--- config.mk ---
export PLATFORM = asap7
export DESIGN_NAME = if_prefetch_queue
export DESIGN_NICKNAME = d
export VERILOG_FILES = /design/src/rtl/if_prefetch_queue.sv
export SDC_FILE = /design/constraint.sdc
export NUM_CORES = 1
export LEC_CHECK = 0
export ABC_AREA = 1
export BUFFER_PORTS_ARGS = -buffer_cell BUFx2_ASAP7_75t_R
export CORE_ASPECT_RATIO = 0.7
export CORE_MARGIN = 1
export CORE_UTILIZATION = 45
export CORNER = TC
export DETAILED_ROUTE_END_ITERATION = 7
export GPL_ROUTABILITY_DRIVEN = 0
export SETUP_SLACK_MARGIN = 15.0
export SYNTH_ARGS = -nofsm -noshare
export SYNTH_HDL_FRONTEND = slang
export SYNTH_SLANG_ARGS = --single-unit
--- constraint.sdc ---
# times in ps, capacitances in fF
create_clock -name clk_i -period 420 [get_ports clk_i]
set_input_delay 42 -clock clk_i [delete_from_list [all_inputs] [get_ports clk_i]]
set_output_delay 42 -clock clk_i [all_outputs]
set_load 2 [all_outputs]
--- src/rtl/if_prefetch_queue.sv ---
`default_nettype none
// ============================================================================
// Module   : if_prefetch_queue
// Brief    : Instruction-fetch front end. Fetches words from a variable-latency
//            instruction memory and queues {pc, instr} pairs for decode.
// Revision : 1.0 - initial release
// ============================================================================
module if_prefetch_queue #(
    parameter int          DEPTH    = 4,
    parameter logic [31:0] RESET_PC = 32'h0000_0000
) (
    input  logic        clk_i,
    input  logic        rst_i,
    input  logic        start_i,
    output logic        imem_req_o,
    output logic [31:0] imem_addr_o,
    input  logic        imem_ack_i,
    input  logic [31:0] imem_data_i,
    output logic        instr_valid_o,
    output logic [31:0] instr_o,
    output logic [31:0] pc_o,
    input  logic        instr_ready_i,
    input  logic        flush_i,
    input  logic [31:0] flush_pc_i
);

    localparam int c_PTR_W = (DEPTH > 1) ? $clog2(DEPTH) : 1;
    localparam int c_CNT_W = $clog2(DEPTH + 1);
    localparam logic [c_CNT_W-1:0] c_DEPTH = c_CNT_W'(DEPTH);

    localparam logic [1:0] c_ST_IDLE  = 2'd0;
    localparam logic [1:0] c_ST_FETCH = 2'd1;
    localparam logic [1:0] c_ST_DROP  = 2'd2;

    logic [1:0]         r_state;
    logic               r_req;
    logic [31:0]        r_addr;
    logic [31:0]        r_fetch_pc;
    logic [c_CNT_W-1:0] r_count;
    logic [c_PTR_W-1:0] r_rd_ptr;
    logic [c_PTR_W-1:0] r_wr_ptr;
    logic [31:0]        r_pc_mem    [DEPTH];
    logic [31:0]        r_instr_mem [DEPTH];

    logic               w_ack;
    logic               w_push;
    logic               w_pop;
    logic               w_can_issue;
    logic [c_CNT_W-1:0] w_cnt_next;
    logic [31:0]        w_next_pc;
    logic               w_unused_flush_lsb;

    assign w_unused_flush_lsb = ^flush_pc_i[1:0];

    assign w_ack  = r_req & imem_ack_i;
    // Data returning in DROP belongs to the stale stream and is never queued.
    assign w_push = (r_state == c_ST_FETCH) & w_ack & ~flush_i;
    assign w_pop  = instr_valid_o & instr_ready_i & ~flush_i;

    always_comb begin
        w_cnt_next = r_count;
        if (flush_i) begin
            w_cnt_next = '0;
        end else if (w_push && !w_pop) begin
            w_cnt_next = r_count + c_CNT_W'(1);
        end else if (w_pop && !w_push) begin
            w_cnt_next = r_count - c_CNT_W'(1);
        end
    end

    always_comb begin
        w_next_pc = r_fetch_pc;
        if (flush_i) begin
            w_next_pc = {flush_pc_i[31:2], 2'b00};
        end else if (w_push) begin
            w_next_pc = r_addr + 32'd4;
        end
    end

    assign w_can_issue = start_i & (w_cnt_next < c_DEPTH);

    always_ff @(posedge clk_i or negedge rst_i) begin
        if (!rst_i) begin
            r_state    <= c_ST_IDLE;
            r_req      <= 1'b0;
            r_addr     <= RESET_PC;
            r_fetch_pc <= RESET_PC;
        end else begin
            r_fetch_pc <= w_next_pc;
            case (r_state)
                c_ST_IDLE: begin
                    if (w_can_issue) begin
                        r_req   <= 1'b1;
                        r_addr  <= w_next_pc;
                        r_state <= c_ST_FETCH;
                    end
                end
                c_ST_FETCH, c_ST_DROP: begin
                    if (w_ack) begin
                        if (w_can_issue) begin
                            r_addr  <= w_next_pc;
                            r_state <= c_ST_FETCH;
                        end else begin
                            r_req   <= 1'b0;
                            r_state <= c_ST_IDLE;
                        end
                    end else if (flush_i) begin
                        // Old request must still finish on the bus; its data is dropped.
                        r_state <= c_ST_DROP;
                    end
                end
                default: begin
                    r_req   <= 1'b0;
                    r_state <= c_ST_IDLE;
                end
            endcase
        end
    end

    always_ff @(posedge clk_i or negedge rst_i) begin
        if (!rst_i) begin
            r_count  <= '0;
            r_rd_ptr <= '0;
            r_wr_ptr <= '0;
            for (int i = 0; i < DEPTH; i++) begin
                r_pc_mem[i]    <= '0;
                r_instr_mem[i] <= '0;
            end
        end else if (flush_i) begin
            r_count  <= '0;
            r_rd_ptr <= '0;
            r_wr_ptr <= '0;
        end else begin
            r_count <= w_cnt_next;
            if (w_push) begin
                r_pc_mem[r_wr_ptr]    <= r_addr;
                r_instr_mem[r_wr_ptr] <= imem_data_i;
                r_wr_ptr              <= r_wr_ptr + c_PTR_W'(1);
            end
            if (w_pop) begin
                r_rd_ptr <= r_rd_ptr + c_PTR_W'(1);
            end
        end
    end

    assign imem_req_o    = r_req;
    assign imem_addr_o   = r_addr;
    assign instr_valid_o = (r_count != '0);
    assign instr_o       = r_instr_mem[r_rd_ptr];
    assign pc_o          = r_pc_mem[r_rd_ptr];

endmodule
`default_nettype wire

--- asap7_excerpts/config.mk ---
# From asap7/config.mk (excerpt)
# A value set with ?= is a default, which the design's own settings replace.
export DONT_USE_CELLS          = *x1p*_ASAP7* *xp*_ASAP7*
export DONT_USE_CELLS          += SDF* ICG*
export PLACE_DENSITY ?= 0.60
export MIN_ROUTING_LAYER       ?= M2
export MIN_CLK_ROUTING_LAYER   ?= M4
export MAX_ROUTING_LAYER       ?= M7
--- asap7_excerpts/tech.lef ---
# From asap7/lef/asap7_tech_1x_201209.lef (excerpt)
LAYER M1
  TYPE ROUTING ;
  DIRECTION VERTICAL ;
  PITCH 0.036 ;
  WIDTH 0.018 ;
END M1
LAYER M2
  TYPE ROUTING ;
  DIRECTION HORIZONTAL ;
  WIDTH 0.018 ;
  PITCH 0.045 0.036 ;
END M2
LAYER M3
  TYPE ROUTING ;
  DIRECTION VERTICAL ;
  PITCH 0.036 ;
  WIDTH 0.018 ;
END M3
LAYER M4
  TYPE ROUTING ;
  DIRECTION HORIZONTAL ;
  PITCH 0.048 ;
  WIDTH 0.024 ;
END M4
LAYER M5
  TYPE ROUTING ;
  DIRECTION VERTICAL ;
  PITCH 0.048 ;
  WIDTH 0.024 ;
END M5
LAYER M6
  TYPE ROUTING ;
  DIRECTION HORIZONTAL ;
  PITCH 0.064 ;
  WIDTH 0.032 ;
END M6
LAYER M7
  TYPE ROUTING ;
  DIRECTION VERTICAL ;
  PITCH 0.064 ;
  WIDTH 0.032 ;
  TYPE ROUTING ;
  DIRECTION VERTICAL ;
END M7
# From asap7/lef/asap7sc7p5t_28_R_1x_220121a.lef (excerpt)
SITE asap7sc7p5t
  CLASS CORE ;
  SIZE 0.054 BY 0.270 ;
END asap7sc7p5t
--- asap7_excerpts/setRC.tcl ---
# From asap7/setRC.tcl (excerpt)
# Resistance in kohm and capacitance in fF, per um of wire. Final timing uses extracted values instead.
set_layer_rc -layer M2 -resistance 4.62311E-02 -capacitance 1.84542E-01
set_layer_rc -layer M3 -resistance 3.63251E-02 -capacitance 1.53955E-01
set_layer_rc -layer M4 -resistance 2.03083E-02 -capacitance 1.89434E-01
set_layer_rc -layer M5 -resistance 1.93005E-02 -capacitance 1.71593E-01
set_layer_rc -layer M6 -resistance 1.18619E-02 -capacitance 1.76146E-01
set_layer_rc -layer M7 -resistance 1.25311E-02 -capacitance 1.47030E-01
set_wire_rc -signal -resistance 3.23151E-02 -capacitance 1.73323E-01
set_wire_rc -clock -resistance 5.13971E-02 -capacitance 1.44549E-01
--- asap7_excerpts/cells.lib ---
/* Parts of the Liberty data used for synthesis and timing (excerpt, values as in the source).
   Cells: for some kinds of gate, the type with the most total area after synthesis (run 1). It also
   covers part of the worst setup path after synthesis (run 1). Delay tables are given for some arcs
   of that path, cut to the rows and columns near its slews and loads. Further tables are examples,
   with their first few index points only. Units and nominal conditions, the same in each file, are
   given once. Everything else is left out. */
/* asap7/lib/NLDM/asap7sc7p5t_AO_RVT_TT_nldm_211120.lib.gz */
library (asap7sc7p5t_AO_RVT_TT_nldm_211120) {
  delay_model : table_lookup;
  capacitive_load_unit (1,ff);
  leakage_power_unit : "1pW";
  time_unit : "1ps";
  voltage_unit : "1V";
  input_threshold_pct_fall : 50;
  input_threshold_pct_rise : 50;
  nom_temperature : 25;
  nom_voltage : 0.7;
  output_threshold_pct_fall : 50;
  output_threshold_pct_rise : 50;
  slew_lower_threshold_pct_fall : 10;
  slew_lower_threshold_pct_rise : 10;
  slew_upper_threshold_pct_fall : 90;
  slew_upper_threshold_pct_rise : 90;
  operating_conditions (PVT_0P7V_25C) {
    process : 1;
    temperature : 25;
    voltage : 0.7;
  }
  lu_table_template (delay_template_7x7_x1) {
    variable_1 : input_net_transition;
    variable_2 : total_output_net_capacitance;
  }
  power_lut_template (power_template_7x7_x1) {
    variable_1 : input_transition_time;
    variable_2 : total_output_net_capacitance;
  }
  cell (AO21x1_ASAP7_75t_R) {
    area : 0.08748;
    leakage_power () {
      value : 121.333;
    }
    pin (Y) {
      direction : output;
      function : "(A1 * A2) + (B)";
      internal_power () {
        related_pin : "B";
        when : "(!A1 * !A2)";
        rise_power (power_template_7x7_x1) {
          index_1 ("5, 10");
          index_2 ("0.72, 1.44, 2.88");
          values ( \
            "0.101072, 0.105126, 0.108445", \
            "0.096912, 0.100737, 0.104178" \
          );
        }
      }
    }
    pin (A1) {
      direction : input;
      capacitance : 0.556025;
    }
    pin (A2) {
      direction : input;
      capacitance : 0.57002;
    }
    pin (B) {
      direction : input;
      capacitance : 0.570737;
    }
  }
  cell (AOI21x1_ASAP7_75t_R) {
    area : 0.11664;
    pin (Y) {
      direction : output;
      function : "(!A1 * !B) + (!A2 * !B)";
      timing () {
        related_pin : "A2";
        timing_sense : negative_unate;
        timing_type : combinational;
        cell_rise (delay_template_7x7_x1) {
          index_1 ("10, 20, 40");
          index_2 ("2.88, 5.76");
          values ( \
            "20.0967, 31.2791", \
            "22.8172, 33.9947", \
            "27.8388, 39.3208" \
          );
        }
      }
    }
    pin (A1) {
      direction : input;
      capacitance : 1.11252;
    }
    pin (A2) {
      direction : input;
      capacitance : 0.963289;
    }
    pin (B) {
      direction : input;
      capacitance : 1.13437;
    }
  }
}
/* asap7/lib/NLDM/asap7sc7p5t_INVBUF_RVT_TT_nldm_220122.lib.gz */
library (asap7sc7p5t_INVBUF_RVT_TT_nldm_211120) {
  lu_table_template (delay_template_7x7_x1) {
    variable_1 : input_net_transition;
    variable_2 : total_output_net_capacitance;
  }
  cell (BUFx12f_ASAP7_75t_R) {
    area : 0.26244;
    pin (Y) {
      direction : output;
      function : "A";
      timing () {
        related_pin : "A";
        timing_sense : positive_unate;
        timing_type : combinational;
        cell_fall (delay_template_7x7_x1) {
          index_1 ("10, 20, 40");
          index_2 ("5.76, 11.52");
          values ( \
            "18.1214, 20.4883", \
            "21.6225, 23.9807", \
            "27.5888, 30.0249" \
          );
        }
      }
    }
    pin (A) {
      direction : input;
      capacitance : 2.34288;
    }
  }
  cell (INVx4_ASAP7_75t_R) {
    area : 0.08748;
    pin (Y) {
      direction : output;
      function : "!A";
      timing () {
        related_pin : "A";
        timing_sense : negative_unate;
        timing_type : combinational;
        cell_fall (delay_template_7x7_x1) {
          index_1 ("10, 20, 40, 80");
          index_2 ("2.88, 5.76, 11.52");
          values ( \
            "7.3937, 9.92727, 14.6436", \
            "9.68742, 13.0611, 18.2537", \
            "12.6876, 17.405, 24.3913", \
            "16.5167, 23.0462, 32.7445" \
          );
        }
      }
    }
    pin (A) {
      direction : input;
      capacitance : 2.33645;
    }
  }
}
/* asap7/lib/NLDM/asap7sc7p5t_SEQ_RVT_TT_nldm_220123.lib */
library (asap7sc7p5t_SEQ_RVT_TT_nldm_220123) {
  power_lut_template (passive_power_template_7x1) {
    variable_1 : input_transition_time;
  }
  cell (DFFASRHQNx1_ASAP7_75t_R) {
    area : 0.37908;
    leakage_power () {
      value : 288.555;
    }
    pin (QN) {
      direction : output;
      function : "IQN";
    }
    pin (CLK) {
      direction : input;
      capacitance : 0.462899;
      internal_power () {
        when : "(!D * !RESETN * !SETN * !QN)";
        rise_power (passive_power_template_7x1) {
          index_1 ("5, 10");
          values ( \
            "0.267014, 0.264108" \
          );
        }
      }
    }
    pin (D) {
      direction : input;
      capacitance : 0.561679;
    }
    pin (RESETN) {
      direction : input;
      capacitance : 0.73979;
    }
    pin (SETN) {
      direction : input;
      capacitance : 1.07945;
    }
    ff (IQN,IQNN) {
      clear : "!SETN";
      clocked_on : "CLK";
      next_state : "!D";
      preset : "!RESETN";
    }
  }
}
/* asap7/lib/NLDM/asap7sc7p5t_SIMPLE_RVT_TT_nldm_211120.lib.gz */
library (asap7sc7p5t_SIMPLE_RVT_TT_nldm_211120) {
  lu_table_template (delay_template_7x7_x1) {
    variable_1 : input_net_transition;
    variable_2 : total_output_net_capacitance;
  }
  cell (NAND2x1_ASAP7_75t_R) {
    area : 0.08748;
    leakage_power () {
      value : 91.2355;
    }
    pin (Y) {
      direction : output;
      function : "(!A) + (!B)";
    }
    pin (A) {
      direction : input;
      capacitance : 0.990183;
    }
    pin (B) {
      direction : input;
      capacitance : 0.990331;
    }
  }
  cell (NAND2x2_ASAP7_75t_R) {
    area : 0.1458;
    pin (Y) {
      direction : output;
      function : "(!A) + (!B)";
      timing () {
        related_pin : "B";
        timing_sense : negative_unate;
        timing_type : combinational;
        cell_rise (delay_template_7x7_x1) {
          index_1 ("5, 10, 20");
          index_2 ("2.88, 5.76");
          values ( \
            "11.6375, 17.5814", \
            "13.3457, 19.2224", \
            "16.9193, 22.8014" \
          );
        }
      }
    }
    pin (A) {
      direction : input;
      capacitance : 1.92205;
    }
    pin (B) {
      direction : input;
      capacitance : 2.03952;
    }
  }
  cell (NOR2x2_ASAP7_75t_R) {
    area : 0.1458;
    pin (Y) {
      direction : output;
      function : "(!A * !B)";
      timing () {
        related_pin : "A";
        timing_sense : negative_unate;
        timing_type : combinational;
        cell_fall (delay_template_7x7_x1) {
          index_1 ("20, 40");
          index_2 ("1.44, 2.88");
          values ( \
            "13.5865, 16.426", \
            "18.053, 21.9103" \
          );
        }
      }
    }
    pin (A) {
      direction : input;
      capacitance : 1.93079;
    }
    pin (B) {
      direction : input;
      capacitance : 2.05083;
    }
  }
}
### Yosys cells after proc, flatten, opt, wreduce, memory -nomap -nowiden

Index checks and enable logic that the tools add are counted.

| cells by class | value |
|---|---|
| add/subtract/negate cells | 5 |
| eq/ne operators | 6 |
| shifts and indexed selects | 0 |
| reduce and logical (&&, ||, !) cells | 15 |
| multiply operators | 0 |
| divide/modulo/power cells | 0 |
| mux-type cells | 32 |
| $lt $le $gt $ge | 4 |
| bitwise gates (word level) | 9 |

Operators with widths:

| kind | number |
|---|---|
| 32-bit two-way mux | 9 |
| 128-bit bitwise mux | 2 |
| 32-bit binary-select mux with 2-bit select | 2 |
| 32-bit demux with 2-bit select | 1 |
| 32-bit case mux with 2 select lines | 1 |
| 32-bit by 3-bit adder with 32-bit output, second input constant | 1 |
| 2-bit two-way mux | 7 |
| 3-bit two-way mux | 4 |
| 1-bit bitwise AND | 6 |
| 3-bit >= comparator, second input constant | 2 |
| 2-bit != test, second input constant | 3 |
| 2-bit inverter with 3-bit output | 2 |
| 2-bit AND reduction | 3 |
| 2-bit nonzero test | 3 |
| 2-bit by 1-bit adder with 2-bit output, second input constant | 2 |
| 1-bit two-way mux | 4 |
| 2-bit case mux with 2 select lines | 1 |
| 3-bit by 1-bit adder with 3-bit output, second input constant | 1 |
| 1-bit logical AND | 3 |
| 3-bit by 1-bit < comparator with 1-bit output, second input constant | 1 |
| 3-bit < comparator, second input constant | 1 |
| 3-bit != test, second input constant | 1 |
| 3-bit AND reduction | 1 |
| 3-bit nonzero test | 1 |
| 8 further kinds | 9 |

| storage, ports and cells | value |
|---|---|
| bits in registers | 330 |
| word-level logic and storage cells | 86 |
| bits in read-only memories | 0 |
| input bits | 70 |
| memory bits (writable) | 0 |
| bits in latches | 0 |
| memories | 0 |

### Depth between registers and ports, before layout

Gate-level depths: netlist (run 1).

| depth | value |
|---|---|
| depth after elaboration | 13 |
| depth in mapped cells | 13 |

### Least setup slack after synthesis (run 1)

No wires, ideal clock.

| timing path | value |
|---|---|
| path type | register -> register |
| from | reg r_state[0] |
| to | reg r_addr[22] (netlist: imem_addr_o[22]) |
| cell stages (with the launch flop) | 14 |
| arrival | 310.7 ps |
| setup time | 18.8 ps |
| setup slack | 90.5 ps |
| buffers on the path | 2 |
| path through | DFFASRHQNx1 > INVx2 > NAND2x2 > NOR2x2 > NAND2x2 > INVx4 > NAND2x2 > OAI21x1 > AOI21x1 > NAND2x1 > BUFx6f > BUFx12f > NAND2x1 > OA21x2 |

| between the ends | value |
|---|---|
| longest elaborated chain between the ends | 13 |

RTL lines:

| element | RTL line | RTL |
|---|---|---|
| start, declared | 35 | `logic [1:0] r_state;` |
| start signal, assigned | 84 | `r_state <= c_ST_IDLE;` |
| start signal, assigned | 95 | `r_state <= c_ST_FETCH;` |
| start signal, assigned | 102 | `r_state <= c_ST_FETCH;` |
| 2-bit by 1-bit equality test with 1-bit output | 57, 90 |  |
| 1-bit bitwise AND (2 in series) | 57 | `assign w_push = (r_state == c_ST_FETCH) & w_ack & ~flush_i;` |
| 1-bit zero test | 66 | `end else if (w_pop && !w_push) begin` |
| 1-bit logical AND | 66 |  |
| 3-bit two-way mux | 66 |  |
| 3-bit two-way mux | 64 | `end else if (w_push && !w_pop) begin` |
| 3-bit two-way mux | 62 | `if (flush_i) begin` |
| 3-bit < comparator | 80 | `assign w_can_issue = start_i & (w_cnt_next < c_DEPTH);` |
| 1-bit bitwise AND | 80 |  |
| 32-bit two-way mux | 92, 100 |  |
| 32-bit two-way mux | 99 | `if (w_ack) begin` |
| 32-bit case mux with 2 select lines | 90 | `case (r_state)` |
| end signal, assigned | 94 | `r_addr <= w_next_pc;` |
| end signal, assigned | 101 | `r_addr <= w_next_pc;` |
| end, declared | 37 | `logic [31:0] r_addr;` |

Parallel ways exist; a longest one is shown, timed or not. The select of a mux whose other input is x is not followed.
A chain may end at the register's enable or synchronous reset.

### Worst setup path after layout (run 1)

| timing path | value |
|---|---|
| from | reg r_rd_ptr[1] |
| to | out instr_o[29] |

| between the ends | value |
|---|---|
| longest elaborated chain between the ends | 4 |

RTL lines:

| element | RTL line | RTL |
|---|---|---|
| start, declared | 40 | `logic [c_PTR_W-1:0] r_rd_ptr;` |
| start signal, assigned | 141 | `r_rd_ptr <= r_rd_ptr + c_PTR_W'(1);` |
| 2-bit inverter with 3-bit output (not written as such) | 149 | `assign instr_o = r_instr_mem[r_rd_ptr];` |
| 32-bit binary-select mux with 2-bit select | 149 |  |
| 32-bit two-way mux (not written as such) (2 in series) | 149 |  |
| end, declared | 20 | `output logic [31:0] instr_o,` |

Every way passes these cells. The select of a mux whose other input is x is not followed.

### Cells and area after synthesis (run 1), for the excerpt's cell types

Cells by type:

| cell type | number | area (sq um) |
|---|---|---|
| DFFASRHQNx1 | 330 | 125.096 |
| AO21x1 | 402 | 35.167 |
| NAND2x1 | 252 | 22.045 |
| AOI21x1 | 19 | 2.216 |
| NAND2x2 | 5 | 0.729 |
| BUFx12f | 2 | 0.525 |
| NOR2x2 | 2 | 0.292 |
| INVx4 | 1 | 0.087 |
| other types (23) | 654 | 58.364 |
| all cells | 1667 | 244.521 |

### Cell delays on the worst setup path before layout (run 1)

No wires, ideal clock.

| launch | value |
|---|---|
| path type | register -> register |
| launch clock arrival | 0.0 ps |

Arcs:

| cell type | timing arc | edge in and out | input slew (ps) | load capacitance (fF) | cell delay (ps) | output arrival (ps) |
|---|---|---|---|---|---|---|
| DFFASRHQNx1 | CLK->QN | rise->rise | 0.0 | 4.18 | 69.6 | 69.6 |
| INVx2 | A->Y | rise->fall | 50.1 | 2.61 | 17.7 | 87.4 |
| NAND2x2 | B->Y | fall->rise | 19.7 | 2.98 | 17.0 | 104.4 |
| NOR2x2 | A->Y | rise->fall | 28.0 | 2.04 | 16.7 | 121.1 |
| NAND2x2 | B->Y | fall->rise | 16.7 | 4.55 | 19.2 | 140.2 |
| INVx4 | A->Y | rise->fall | 29.4 | 6.25 | 15.6 | 155.9 |
| NAND2x2 | B->Y | fall->rise | 17.3 | 3.75 | 17.7 | 173.6 |
| OAI21x1 | B->Y | rise->fall | 30.0 | 0.96 | 15.2 | 188.8 |
| AOI21x1 | A2->Y | fall->rise | 16.6 | 2.93 | 22.1 | 210.9 |
| NAND2x1 | B->Y | rise->fall | 32.7 | 1.74 | 16.7 | 227.6 |
| BUFx6f | A->Y | fall->fall | 19.7 | 11.90 | 27.4 | 254.9 |
| BUFx12f | A->Y | fall->fall | 18.3 | 9.90 | 22.7 | 277.7 |
| NAND2x1 | B->Y | fall->rise | 11.3 | 0.57 | 9.9 | 287.6 |
| OA21x2 | B->Y | rise->rise | 20.5 | 0.56 | 23.1 | 310.7 |

| at the end point | value |
|---|---|
| arrival | 310.7 ps |
| required time | 401.2 ps |
| setup slack | 90.5 ps |

==> out/results.env, run 1 <==
CAP_VIOLATIONS=0
CRIT_FANOUT=65
CLK_ROOT_BUFFER_CELL='BUFx8_ASAP7_75t_R'
CP-START-KIND='flop'
RUN_STATUS='finished, final reports clean'
SWITCHING_COMPONENT_OF_THE_POWER_mW=1.34
DRT_ITER0_DRC=381
FINAL_CRITICAL_PERIOD_PS=391
MAX_CLOCK_FREQ_GHz=2.56
CRITICAL_PATH_DEPTH=5
LEADING_CELL_TYPE_IN_THE_LAYOUT_FILL_AND_TAPS_EXCLUDED='AO21x1_ASAP7_75t_R'
P_CLK_SHARE_PCT=18.4
POST_SYNTH_INST_COUNT=1667
NUMBER_OF_STORAGE_ELEMENTS_IN_THE_SYNTHESIS_NETLIST=330
PLACEDCELLCOUNT=2236
DRC_ERRORS=0
CRITICAL_PATH_ARRIVAL_PS=349
TIGHTESTPINTRANSITION_PS=249
POWERDENSITY_nW_PER_UM2=12800
REG2REG_SETUP_SLACK_PS=38
CRIT_PATH_TOP_DELAY_CELL='BUFx4_ASAP7_75t_R'
GRT_FIRST_PASS_WIRELENGTH_UM=8430
VDD.IR_DROP.WORST_mV=3.81
CRITICAL_PATH.ENDPOINT_TYPE='output port'
SYNTH_TOP_AREA_CELL='DFFASRHQNx1_ASAP7_75t_R'
MAX-CLOCK-PATH-BUFFERS=3
INTERNAL-POWER_mW=2.32
POWER.SHARE.SWITCHING_PCT=36.6
RR_STARTPOINT='r_state[0]'
FINALHOLDVIOLCOUNT=0
YOSYS_WARNINGS=1
DIE_WIDTH_UM=29.9
WORST_PATH_DOMINANT_CELL_FAMILY='buffers and inverters'
YS_SEQ_AREA_SHARE_PCT=51.2
FLOORPLAN_DIE_AREA_SQ_UM=642
CRIT_PATH_START='r_rd_ptr[1]'
LAYOUT-DRIVE-GT1-SHARE_PCT=24.9
VIAS_IN_THE_FIRST_GLOBAL_ROUTE=15698
FINALCLOCKSKEW_PS=10.0
CTS_INSERTED_BUFFERS=19
FINAL-SETUP-VIOL-COUNT=0
CLOCK_TREE.HTREE_LEVEL_COUNT=1
INITIAL_CORE_UTIL_PCT=45.9
VIAS=17054
AREA_GROWTH_PCT=17.3
POST_DRT_VIA_CELL_RATIO=7.15
SYNTH.CELL_AREA_SQ_UM=245
YOSYSTOPAREACELLSHARE_PCT=51.2
FIN_UTIL_PCT=53.8
TOP_LEVEL_PORTS=168
GRT_START_MAX_NET_PINS=131
SYN_AVG_CELL_AREA_SQ_UM=0.147
WORSTSETUPENDPOINT='instr_o[29]'
P_SEQ_SHARE_PCT=38.6
DETAIL_ROUTE.WL_PER_CELL_UM=2.31
FIN_NETS=2265
RSZ0062_AT_GRT='true'
TOP_LIBRARY_CELLS_BY_USAGE_IN_THE_LAYOUT_FILL_AND_TAPS_ASIDE='402 x AO21x1_ASAP7_75t_R, 330 x DFFASRHQNx1_ASAP7_75t_R, 330 x TIEHIx1_ASAP7_75t_R'
ROWS=71
PLACE.PORT_BUFFERS=165
FINALNONFILLERCELLS=2385
ROUTE.FINAL.WIRE_LENGTH_UM=5510
DRT_FIRST_PASS_ITERS=4
WORST_SKEW_PAIR.LATE_LATENCY_PS=91
DP_HPWL_UM=3220
MIN-DELAY-START='imem_ack_i'
COMBINATIONALPOWERSHARE_PCT=43.0
MAX_STAGE_DELAY_PS=78
CRITICAL_PATH.REG2REG.ENDPOINT='imem_addr_o[22]'
LEAKAGEPOWER_nW=218
DRT.ANTENNA.VIOLATING_NETS=0
SYNTH_TOP_CELLS_BY_AREA='DFFASRHQNx1_ASAP7_75t_R 51%, AO21x1_ASAP7_75t_R 14%, NAND2x1_ASAP7_75t_R 9.0%'
TIMING.SLEW.HEADROOM_PCT=22.1
TRITONCTS='built'
DIE_H_UM=21.5
ANTENNA-DIODE-COUNT=0
CP_DATA_REQUIRED_TIME_PS=378
FINAL_MIN_PERIOD_OVER_CLOCK_PERIOD_PCT=93.1
CTS.CLK_SLEW.WORST_PATHS_PS=16
GLOBALROUTEOVERFLOWTOTAL=0
TIMING.SETUP.TNS_PS=0
WORST_R2R_PATH_DEPTH=12
SYNTH.DISTINCT_CELLS=31
DESIGN.CORE.AREA_SQ_UM=533
GROUTE.USAGE.OVERALL_PCT=10.0
WORST-SETUP-PATH-TYPE='reg -> out'
WORST_PATH_MOST_REPEATED_CELL='AO21x1_ASAP7_75t_R'
CLOCK_SINK_COUNT=330
TIMING_MAX_TRANSITION_VIOLATIONS_FINAL=0
HOLD_PATH.CLASS='in -> reg'
CRIT_PATH_CELL_TRACE='BUFx4 -> AO21x1 -> AO21x1 -> NAND2x1 -> BUFx2'
CRIT_BUF_INV=2
-- state kept, by name (all words and copies together), names as in the netlist --
| name | count |
|---|---|
| r_instr_mem | 128 |
| r_pc_mem | 128 |
| imem_addr_o | 32 |
| r_fetch_pc | 32 |
| r_count | 3 |
| r_rd_ptr | 2 |
| r_state | 2 |
| r_wr_ptr | 2 |
| imem_req_o | 1 |
-- power groups by stage --
stage | sequential, mW | clock (mW) | combinational [mW]
after floorplan | 1.39 | 0 | 1.25
after global placement | 1.43 | 0 | 1.52
after detailed placement | 1.43 | 0 | 1.53
after CTS | 1.41 | 0.682 | 1.55
after global routing | 1.43 | 0.710 | 1.66
final | 1.41 | 0.675 | 1.58
-- worst min path at each step --
stage                          end  slack, ps  cells after the start
floorplan           imem_addr_o[0]         21                      0
global placement     r_fetch_pc[0]         55                      1
detailed placement   r_fetch_pc[1]         56                      1
CTS                     r_state[0]          1                      4
global route         r_fetch_pc[6]        0.6                      5
finish                  r_state[0]          6                      4
-- kinds of logic (layout without fill, tap and decap cells) --
| family | Yosys count | after routing | share of synthesized area, % |
|---|---|---|---|
| AOI/OAI and AO/OA | 640 | 640 | 25.0 |
| xor gates and xnor gates | 17 | 17 | 1.12 |
| buffers and inverters | 217 | 428 | 5.83 |
| DFF | 330 | 330 | 51.2 |
| other | 1 | 330 | 0.0179 |
| and+or+nand+nor | 462 | 462 | 16.9 |
-- worst reg2reg max path, stage by stage (launching register included) --
cell	delay [ps]
DFFASRHQNx1_ASAP7_75t_R	71
INVx2_ASAP7_75t_R	18
NAND2x2_ASAP7_75t_R	17
NOR2x2_ASAP7_75t_R	17
NAND2x2_ASAP7_75t_R	32
INVx4_ASAP7_75t_R	19
NAND2x2_ASAP7_75t_R	20
OAI21x1_ASAP7_75t_R	17
AOI21x1_ASAP7_75t_R	24
NAND2x1_ASAP7_75t_R	19
BUFx6f_ASAP7_75t_R	35
NAND2x1_ASAP7_75t_R	46
OA21x2_ASAP7_75t_R	25
-- Yosys cell counts, drive strengths merged --
library cell	instances
AOI22	1
AND2	11
AO221	8
XNOR2	1
OR3	7
TIEHI	1
AO22	20
INV	86
OA21	162
NOR2	175
BUF	131
NAND3	3
NOR3	2
DFFASRHQN	330
OAI21	26
XOR2	16
OAI22	2
NAND2	257
AND3	4
OR4	1
AOI21	19
AND4	2
AO21	402
-- cell type report --
| class | count | area [sq um] |
|---|---|---|
| Fill cell | 2890 | 246 |
| Sequential cell | 330 | 125 |
| Multi-Input combinational cell | 1119 | 105 |
| Timing Repair Buffer | 308 | 25.5 |
| Tie cell | 330 | 14.4 |
| Clock buffer | 27 | 6.81 |
| Tap cell | 178 | 5.19 |
| Inverter | 86 | 3.99 |
| Clock inverter | 6 | 0.525 |
| Timing Repair inverter | 1 | 0.0583 |
-- through the flow --
step	hold slack (ps)	power [mW]	cell area (sq um)	worst slack, ps
after floorplan	20.8	2.64	259	90.5
after global placement	55.2	2.95	270	49.5
after detailed placement	55.5	2.96	270	44.4
after CTS	1.39	3.65	285	15.5
after global routing	0.556	3.80	287	12.2
final	5.88	3.66	287	28.8
-- timing repair --
item                                    CTS  global route
hold endpoints to repair                282             0
resized for setup                         1            12
endpoints found under the setup margin   28            64
setup buffers                             0             5
pin swaps                                 0             4
hold buffers                            107             0
cloned                                    0             4
-- layer usage --
metal	global-route usage, %	wire length [um]
M2	25.8	2340
M3	19.9	2590
M4	1.79	430
M5	1.67	147
M6	0	0
M7	0	0
Power figures use the tool's default switching activity.
==> run 2: changes to the inputs <==
- REMOVE_ABC_BUFFERS: unset -> 1
- SLEW_MARGIN: unset -> 25
==> out/results.env, run 2 (synthesis results as in run 1) <==
TOP_LEVEL_PORTS=168  # unchanged
GRTUSAGEM3_PCT=19.7  # was 19.9%
CLOCK_TREE.HTREE_LEVEL_COUNT=1  # unchanged
VIAS=16934  # was 17054
FIN_HOLD_WS_PS=5.92  # was 5.88 ps
LAYOUT.FILLER_CELLS=2875  # was 2890
TIMING.SLEW.HEADROOM_PCT=45.1  # was 22.1%
VDD.IR_DROP.WORST_mV=5.59  # was 3.81 mV
FINAL-SETUP-VIOL-COUNT=0  # unchanged
DETAIL_ROUTE.WL_PER_CELL_UM=2.27  # was 2.31 um
TRITONCTS='built'  # unchanged
TOP_REGISTERS='r_instr_mem: 128 flops, r_pc_mem: 128 flops'  # unchanged
DIE_H_UM=21.5  # unchanged
DRT.ANTENNA.VIOLATING_NETS=0  # unchanged
VIAS_IN_THE_FIRST_GLOBAL_ROUTE=15325  # was 15698
WORST-SETUP-PATH-TYPE='reg -> out'  # unchanged
ROUTE.FINAL.WIRE_LENGTH_UM=5420  # was 5510 um
DESIGN.CORE.AREA_SQ_UM=533  # unchanged
CRIT_PATH_START='r_rd_ptr[0]'  # was r_rd_ptr[1]
DIE_WIDTH_UM=29.9  # unchanged
RUN_STATUS='finished, final reports clean'  # unchanged
CLOCK_SINK_COUNT=330  # unchanged
MAX-CLOCK-PATH-BUFFERS=3  # unchanged
MAX_STAGE_DELAY_PS=56  # was 78 ps
GRT_START_MAX_NET_PINS=131  # unchanged
RR_STARTPOINT='r_state[0]'  # unchanged
CLK_ROOT_BUFFER_CELL='BUFx8_ASAP7_75t_R'  # unchanged
FINAL_CRITICAL_PERIOD_PS=388  # was 391 ps
CRIT_PATH_CELL_TRACE='BUFx3 -> INVx4 -> BUFx3 -> AO21x1 -> AO21x1 -> NAND2x1 -> BUFx2'  # was BUFx4 -> AO21x1 -> AO21x1 -> NAND2x1 -> BUFx2
DP_HPWL_UM=3220  # about the same
GROUTE.USAGE.OVERALL_PCT=9.93  # was 10.0%
CTS.CLK_SLEW.WORST_PATHS_PS=17  # was 16 ps
CRITICAL_PATH.ENDPOINT_TYPE='output port'  # unchanged
LEADING_CELL_TYPE_IN_THE_LAYOUT_FILL_AND_TAPS_EXCLUDED='AO21x1_ASAP7_75t_R'  # unchanged
LEAKAGEPOWER_nW=218  # about the same
WORST_SKEW_PAIR.LATE_LATENCY_PS=89  # was 91 ps
AREA_GROWTH_PCT=17.4  # was 17.3%
PLACE.PORT_BUFFERS=165  # unchanged
CAP_VIOLATIONS=0  # unchanged
CTS_INSERTED_BUFFERS=19  # unchanged
CP-START-KIND='flop'  # unchanged
INITIAL_CORE_UTIL_PCT=45.9  # unchanged
ROWS=71  # unchanged
ANTENNA-DIODE-COUNT=0  # unchanged
CP_DATA_REQUIRED_TIME_PS=378  # about the same
TOP_LIBRARY_CELLS_BY_USAGE_IN_THE_LAYOUT_FILL_AND_TAPS_ASIDE='402 x AO21x1_ASAP7_75t_R, 330 x DFFASRHQNx1_ASAP7_75t_R, 330 x TIEHIx1_ASAP7_75t_R'  # unchanged
FINALHOLDVIOLCOUNT=0  # unchanged
DRT_FIRST_PASS_ITERS=4  # unchanged
CRITICAL_PATH.REG2REG.ENDPOINT='r_pc_mem[127]'  # was imem_addr_o[22]
FIN_NETS=2265  # unchanged
TOTAL_POWER_mW=3.64  # was 3.66 mW
LAYOUT-DRIVE-GT1-SHARE_PCT=24.9  # about the same
HOLD_PATH.CLASS='in -> reg'  # unchanged
GLOBALROUTE.BUSIESTLAYER='M2'  # unchanged
FINAL_MIN_PERIOD_OVER_CLOCK_PERIOD_PCT=92.5  # was 93.1%
TIGHTESTPINTRANSITION_PS=176  # was 249 ps
DRC_ERRORS=0  # unchanged
CRIT_FANOUT=21  # was 65
RSZ0062_AT_GRT='false'  # was true
CRITICAL_PATH_ARRIVAL_PS=346  # was 349 ps
GLOBALROUTEM2UTIL_PCT=25.5  # was 25.8%
TIMING_MAX_TRANSITION_VIOLATIONS_FINAL=0  # unchanged
GRT_FIRST_PASS_WIRELENGTH_UM=8300  # was 8430 um
FINALCLOCKSKEW_PS=9.88  # was 10.0 ps
FIN_UTIL_PCT=53.8  # about the same
WORSTSETUPENDPOINT='instr_o[8]'  # was instr_o[29]
MAX_CLOCK_FREQ_GHz=2.57  # was 2.56 GHz
WORST_R2R_PATH_DEPTH=9  # was 12
CRIT_PATH_TOP_DELAY_CELL='DFFASRHQNx1_ASAP7_75t_R'  # was BUFx4_ASAP7_75t_R
FLOORPLAN_DIE_AREA_SQ_UM=642  # unchanged
GLOBAL_ROUTE.USAGE.M4_PCT=1.99  # was 1.79%
DRT_ITER0_DRC=419  # was 381
POWERDENSITY_nW_PER_UM2=12700  # was 12800 nW/um^2
TIMING.SETUP.TNS_PS=0  # unchanged
POST_DRT_VIA_CELL_RATIO=7.10  # was 7.15
GLOBALROUTEOVERFLOWTOTAL=0  # unchanged
REG2REG_SETUP_SLACK_PS=35  # was 38 ps
[run 2: cell types whose count changed in the layout (fill, tap and decap cells not counted), sizes merged]
| cell | before | now |
|---|---|---|
| INV | 93 | 88 |
| BUF | 335 | 338 |
| CKINVDC | 0 | 1 |
[run 2: worst min-delay path by stage]
| stage | from | endpoint | slack (ps) | cells past startpoint |
|---|---|---|---|---|
| global route | flush_pc_i[10] | r_fetch_pc[10] | 0.2 | 3 |
| floorplan | rst_i | imem_addr_o[0] | 21 | 0 |
| CTS | flush_pc_i[7] | r_fetch_pc[7] | 1 | 3 |
| finish | flush_pc_i[10] | r_fetch_pc[10] | 6 | 3 |
| detailed placement | rst_i | r_instr_mem[20] | 46 | 1 |
| global placement | rst_i | r_instr_mem[20] | 46 | 1 |
[run 2: per-stage QoR]
stage | cells | setup slack, ps | instance area (sq um)
finish | 2384 | 31.5 | 287
floorplan | 1865 | -605 | 249
global placement | 2237 | 54.5 | 270
CTS | 2373 | 19.7 | 285
global route | 2384 | 17.9 | 287
detailed placement | 2237 | 52.7 | 270
[run 2: cell type report]
class                           count  area, sq um  share of cell area, %
Timing Repair Buffer              309         25.6                   8.93
Clock buffer                       29         7.06                   2.46
Tie cell                          330         14.4                   5.03
Tap cell                          178         5.19                   1.81
Inverter                           86         3.98                   1.39
Sequential cell                   330          125                   43.6
Multi-Input combinational cell   1119          105                   36.6
Clock inverter                      3        0.481                  0.168
[run 2: critical path, delay by kind of cell, from the launching register on]
family / cells / cell delay, ps
buf+inv: 4 / 118
simple gates: 1 / 13
compound gates: 2 / 55
flops: 1 / 56
[run 2: timing repair]
action	4_1_cts	5_1_grt
hold buffers	104	2
setup endpoints to repair	0	42
setup buffers	0	6
resized for setup	0	5
hold endpoints to repair	248	2
[run 2: power by group]
group / leakage, nW / internal (mW) / switching (mW)
combinational: 142 / 0.758 / 0.794
clock: 11.1 / 0.351 / 0.323
sequential: 65.0 / 1.22 / 0.195
[run 2: metal layers]
metal / vias to the layer above / share of wire [%] / wire length (um)
M6: 0 / 0 / 0
M4: 136 / 8.7 / 471
M3: 902 / 47 / 2560
M7: - / 0 / 0
M2: 9677 / 42 / 2250
M5: 0 / 2.5 / 137
M1: 6219 / - / -
==> run 3: changes to the inputs <==
- ABC_AREA: 1 -> unset
- TNS_END_PERCENT: unset -> 100
==> out/results.env, run 3 <==
VIAS_IN_THE_FIRST_GLOBAL_ROUTE=16109  # was 15325
GROUTE.USAGE.OVERALL_PCT=10.1  # was 9.93%
CP-START-KIND='flop'  # unchanged
TIMING_MAX_TRANSITION_VIOLATIONS_FINAL=0  # unchanged
HOLD_PATH.CLASS='in -> async'  # was in -> reg
CP_DATA_REQUIRED_TIME_PS=378  # about the same
DRT_FIRST_PASS_ITERS=4  # unchanged
SYNTH_COMPOUND_GATE_AREA_SHARE_PCT=22.7  # was 25.0%
YOSYS_WARNINGS=1  # unchanged
TOTAL_POWER_mW=3.86  # was 3.64 mW
TOP_LIBRARY_CELLS_BY_USAGE_IN_THE_LAYOUT_FILL_AND_TAPS_ASIDE='330 x DFFASRHQNx1_ASAP7_75t_R, 330 x TIEHIx1_ASAP7_75t_R, 278 x BUFx2_ASAP7_75t_R'  # was 402 x AO21x1_ASAP7_75t_R, 330 x DFFASRHQNx1_ASAP7_75t_R, 330 x TIEHIx1_ASAP7_75t_R
POSTSYNTH.ASYNCRESETSHARE_PCT=100  # unchanged
WORST_SLACK_PS=17.9  # was 31.5 ps
CRITICAL_PATH_ARRIVAL_PS=360  # was 346 ps
P_SEQ_SHARE_PCT=37.4  # was 38.8%
DIE_WIDTH_UM=30.1  # was 29.9 um
FIN_HOLD_WS_PS=3.55  # was 5.92 ps
POST_DRT_VIA_CELL_RATIO=7.18  # was 7.10
GRT_FIRST_PASS_WIRELENGTH_UM=8610  # was 8300 um
WORST_SKEW_PAIR.LATE_LATENCY_PS=90  # was 89 ps
DETAIL_ROUTE.WL_PER_CELL_UM=2.22  # was 2.27 um
FIN_UTIL_PCT=53.6  # was 53.8%
FLOORPLAN_DIE_AREA_SQ_UM=653  # was 642 sq um
SYNTH_COMB_AREA_LEADER='compound AO/OA/AOI/OAI gates'  # unchanged
CTS.CLK_SLEW.WORST_PATHS_PS=17  # about the same
VIAS=17892  # was 16934
PLACE.PORT_BUFFERS=165  # unchanged
ANTENNA-DIODE-COUNT=0  # unchanged
SYNTH_TOP_AREA_CELL='DFFASRHQNx1_ASAP7_75t_R'  # unchanged
SYNTH_XOR_AREA_SHARE_PCT=0.919  # was 1.12%
GRT_START_MAX_NET_PINS=107  # was 131
CAP_VIOLATIONS=0  # unchanged
CLOCK_TREE.HTREE_LEVEL_COUNT=1  # unchanged
CTS_INSERTED_BUFFERS=19  # unchanged
YS_SEQ_AREA_SHARE_PCT=50.2  # was 51.2%
LAYOUT-DRIVE-GT1-SHARE_PCT=29.3  # was 24.9%
POSTSYNTH.TOPFLOPCELL='DFFASRHQNx1_ASAP7_75t_R'  # unchanged
SWITCHING_COMPONENT_OF_THE_POWER_mW=1.40  # was 1.31 mW
DP_HPWL_UM=3360  # was 3220 um
DRT.ANTENNA.VIOLATING_NETS=0  # unchanged
TIGHTESTPINTRANSITION_PS=213  # was 176 ps
COMBINATIONALPOWERSHARE_PCT=44.8  # was 42.7%
ROWS=72  # was 71
FINALHOLDVIOLCOUNT=0  # unchanged
LEAKAGEPOWER_nW=211  # was 218 nW
YOSYSTOPAREACELLSHARE_PCT=50.2  # was 51.2%
SYNTH.CELL_AREA_SQ_UM=249  # was 245 sq um
CLK_ROOT_BUFFER_CELL='BUFx8_ASAP7_75t_R'  # unchanged
MAX-CLOCK-PATH-BUFFERS=3  # unchanged
YOSYS.CELL_COUNT.TOP_TYPE='DFFASRHQNx1_ASAP7_75t_R'  # was AO21x1_ASAP7_75t_R
NUMBER_OF_STORAGE_ELEMENTS_IN_THE_SYNTHESIS_NETLIST=330  # unchanged
SYNTH.DISTINCT_CELLS=36  # was 31
POWER.SHARE.SWITCHING_PCT=36.2  # was 36.1%
DESIGN.CORE.AREA_SQ_UM=546  # was 533 sq um
SYN_AVG_CELL_AREA_SQ_UM=0.141  # was 0.147 sq um
RSZ0062_AT_GRT='true'  # was false
POWERDENSITY_nW_PER_UM2=13200  # was 12700 nW/um^2
SYNTH_FA_HA_AREA_SHARE_PCT=0  # unchanged
P_CLK_SHARE_PCT=17.8  # was 18.5%
ROUTE.FINAL.WIRE_LENGTH_UM=5530  # was 5420 um
FIN_NETS=2370  # was 2265
CRITICAL_PATH.ENDPOINT_TYPE='output port'  # unchanged
AREA_GROWTH_PCT=17.4  # about the same
FINALCLOCKSKEW_PS=10.2  # was 9.88 ps
CLOCK_SINK_COUNT=330  # unchanged
VDD.IR_DROP.WORST_mV=3.96  # was 5.59 mV
DRT_ITER0_DRC=369  # was 419
TOP_LEVEL_PORTS=168  # unchanged
GLOBALROUTEOVERFLOWTOTAL=0  # unchanged
POST_SYNTH_MOST_FREQUENT_CELLS='330 x DFFASRHQNx1_ASAP7_75t_R, 270 x AO21x1_ASAP7_75t_R, 231 x NAND2x1_ASAP7_75t_R'  # was 402 x AO21x1_ASAP7_75t_R, 330 x DFFASRHQNx1_ASAP7_75t_R, 252 x NAND2x1_ASAP7_75t_R
CTS_POST_SETUP_BUFFERS_INSERTED=0  # unchanged
FINAL_CRITICAL_PERIOD_PS=402  # was 388 ps
FINAL-SETUP-VIOL-COUNT=0  # unchanged
DRC_ERRORS=0  # unchanged
SYNTH_TOP_CELLS_BY_AREA='DFFASRHQNx1_ASAP7_75t_R 50%, AO21x1_ASAP7_75t_R 9.5%, NAND2x1_ASAP7_75t_R 8.1%'  # was DFFASRHQNx1_ASAP7_75t_R 51%, AO21x1_ASAP7_75t_R 14%, NAND2x1_ASAP7_75t_R 9.0%
RUN_STATUS='finished, final reports clean'  # unchanged
FINAL_MIN_PERIOD_OVER_CLOCK_PERIOD_PCT=95.7  # was 92.5%
TRITONCTS='built'  # unchanged
MAX_CLOCK_FREQ_GHz=2.49  # was 2.57 GHz
TIMING.SLEW.HEADROOM_PCT=33.4  # was 45.1%
POST_SYNTH_INST_COUNT=1764  # was 1667
TOP_REGISTERS='r_instr_mem: 128 flops, r_pc_mem: 128 flops'  # unchanged
YOSYS.AREA_SHARE.SIMPLE_PCT=18.1  # was 16.9%
DIE_H_UM=21.7  # was 21.5 um
CRIT_FANOUT=83  # was 21
INITIAL_CORE_UTIL_PCT=45.7  # was 45.9%
DPL_WORST_SLACK_PS=39.1  # was 52.7 ps
INTERNAL-POWER_mW=2.46  # was 2.32 mW
WORST-SETUP-PATH-TYPE='reg -> out'  # unchanged
-- run 3: final timing paths --
check | from | end | slack (ps) | cells past startpoint
worst max register to register | imem_addr_o[10] | imem_addr_o[31] | 29 | 7
worst min-delay path | rst_i | r_instr_mem[85] | 4 | 3
worst min register to register | r_fetch_pc[1] | r_fetch_pc[1] | 54 | 1
worst max-delay path | r_rd_ptr[0] | pc_o[30] | 18 | 5
max in group asynchronous | rst_i | r_fetch_pc[1] | 297 | 4
min in group clk_i | flush_pc_i[16] | r_fetch_pc[16] | 4 | 3
-- run 3: cell families (layout without fill, tap and decap cells) --
kind of cell	after synthesis	count (layout)
XOR/XNOR	14	14
AO/OA/AOI/OAI	559	559
flip-flops	330	330
AND/OR/NAND/NOR	509	509
other	1	330
buffers and inverters	351	569
-- run 3: metal layers --
| layer | wire length (um) | share of wire (%) | track usage [%] | vias to the layer above |
|---|---|---|---|---|
| M1 | - | - | - | 6475 |
| M2 | 2310 | 42 | 26.0 | 10266 |
| M3 | 2600 | 47 | 19.9 | 987 |
| M4 | 473 | 8.5 | 1.86 | 162 |
| M5 | 152 | 2.7 | 1.78 | 2 |
| M6 | 0 | 0 | 0 | 0 |
| M7 | 0 | 0 | 0 | - |
-- run 3: per-stage QoR --
stage	instance area, sq um	setup TNS (ps)	std cells
floorplan	252	-96178	1939
global placement	277	0	2347
detailed placement	277	0	2347
CTS	292	0	2491
global route	293	0	2492
finish	293	0	2492
-- run 3: power by group through the flow --
stage	clock network [mW]	registers, mW	logic [mW]
floorplan	0	1.53	1.09
global placement	0	1.46	1.70
detailed placement	0	1.46	1.71
CTS	0.698	1.44	1.73
global route	0.722	1.46	1.82
finish	0.688	1.44	1.73
-- run 3: critical path, stage by stage (launching register included) --
cell                     delay (ps)
DFFASRHQNx1_ASAP7_75t_R          70
BUFx10_ASAP7_75t_R               45
NAND2x1_ASAP7_75t_R              36
OA211x2_ASAP7_75t_R              32
AO21x1_ASAP7_75t_R               19
BUFx2_ASAP7_75t_R                23
-- run 3: final cells by class --
| cell class | instances | area [sq um] |
|---|---|---|
| clock buffer | 28 | 7.22 |
| sequential | 330 | 125 |
| tap | 181 | 5.28 |
| inverter | 197 | 8.65 |
| clock inverter | 4 | 0.321 |
| multi-input combinational | 1082 | 104 |
| timing repair buffer | 340 | 27.5 |
| tie | 330 | 14.4 |
| fill | 2973 | 253 |
-- run 3: timing repair --
action / in CTS / in global routing
endpoints found under the setup margin: 0 / 54
resized for setup: 0 / 8
endpoints found under the hold margin: 269 / 1
hold buffers: 112 / 1
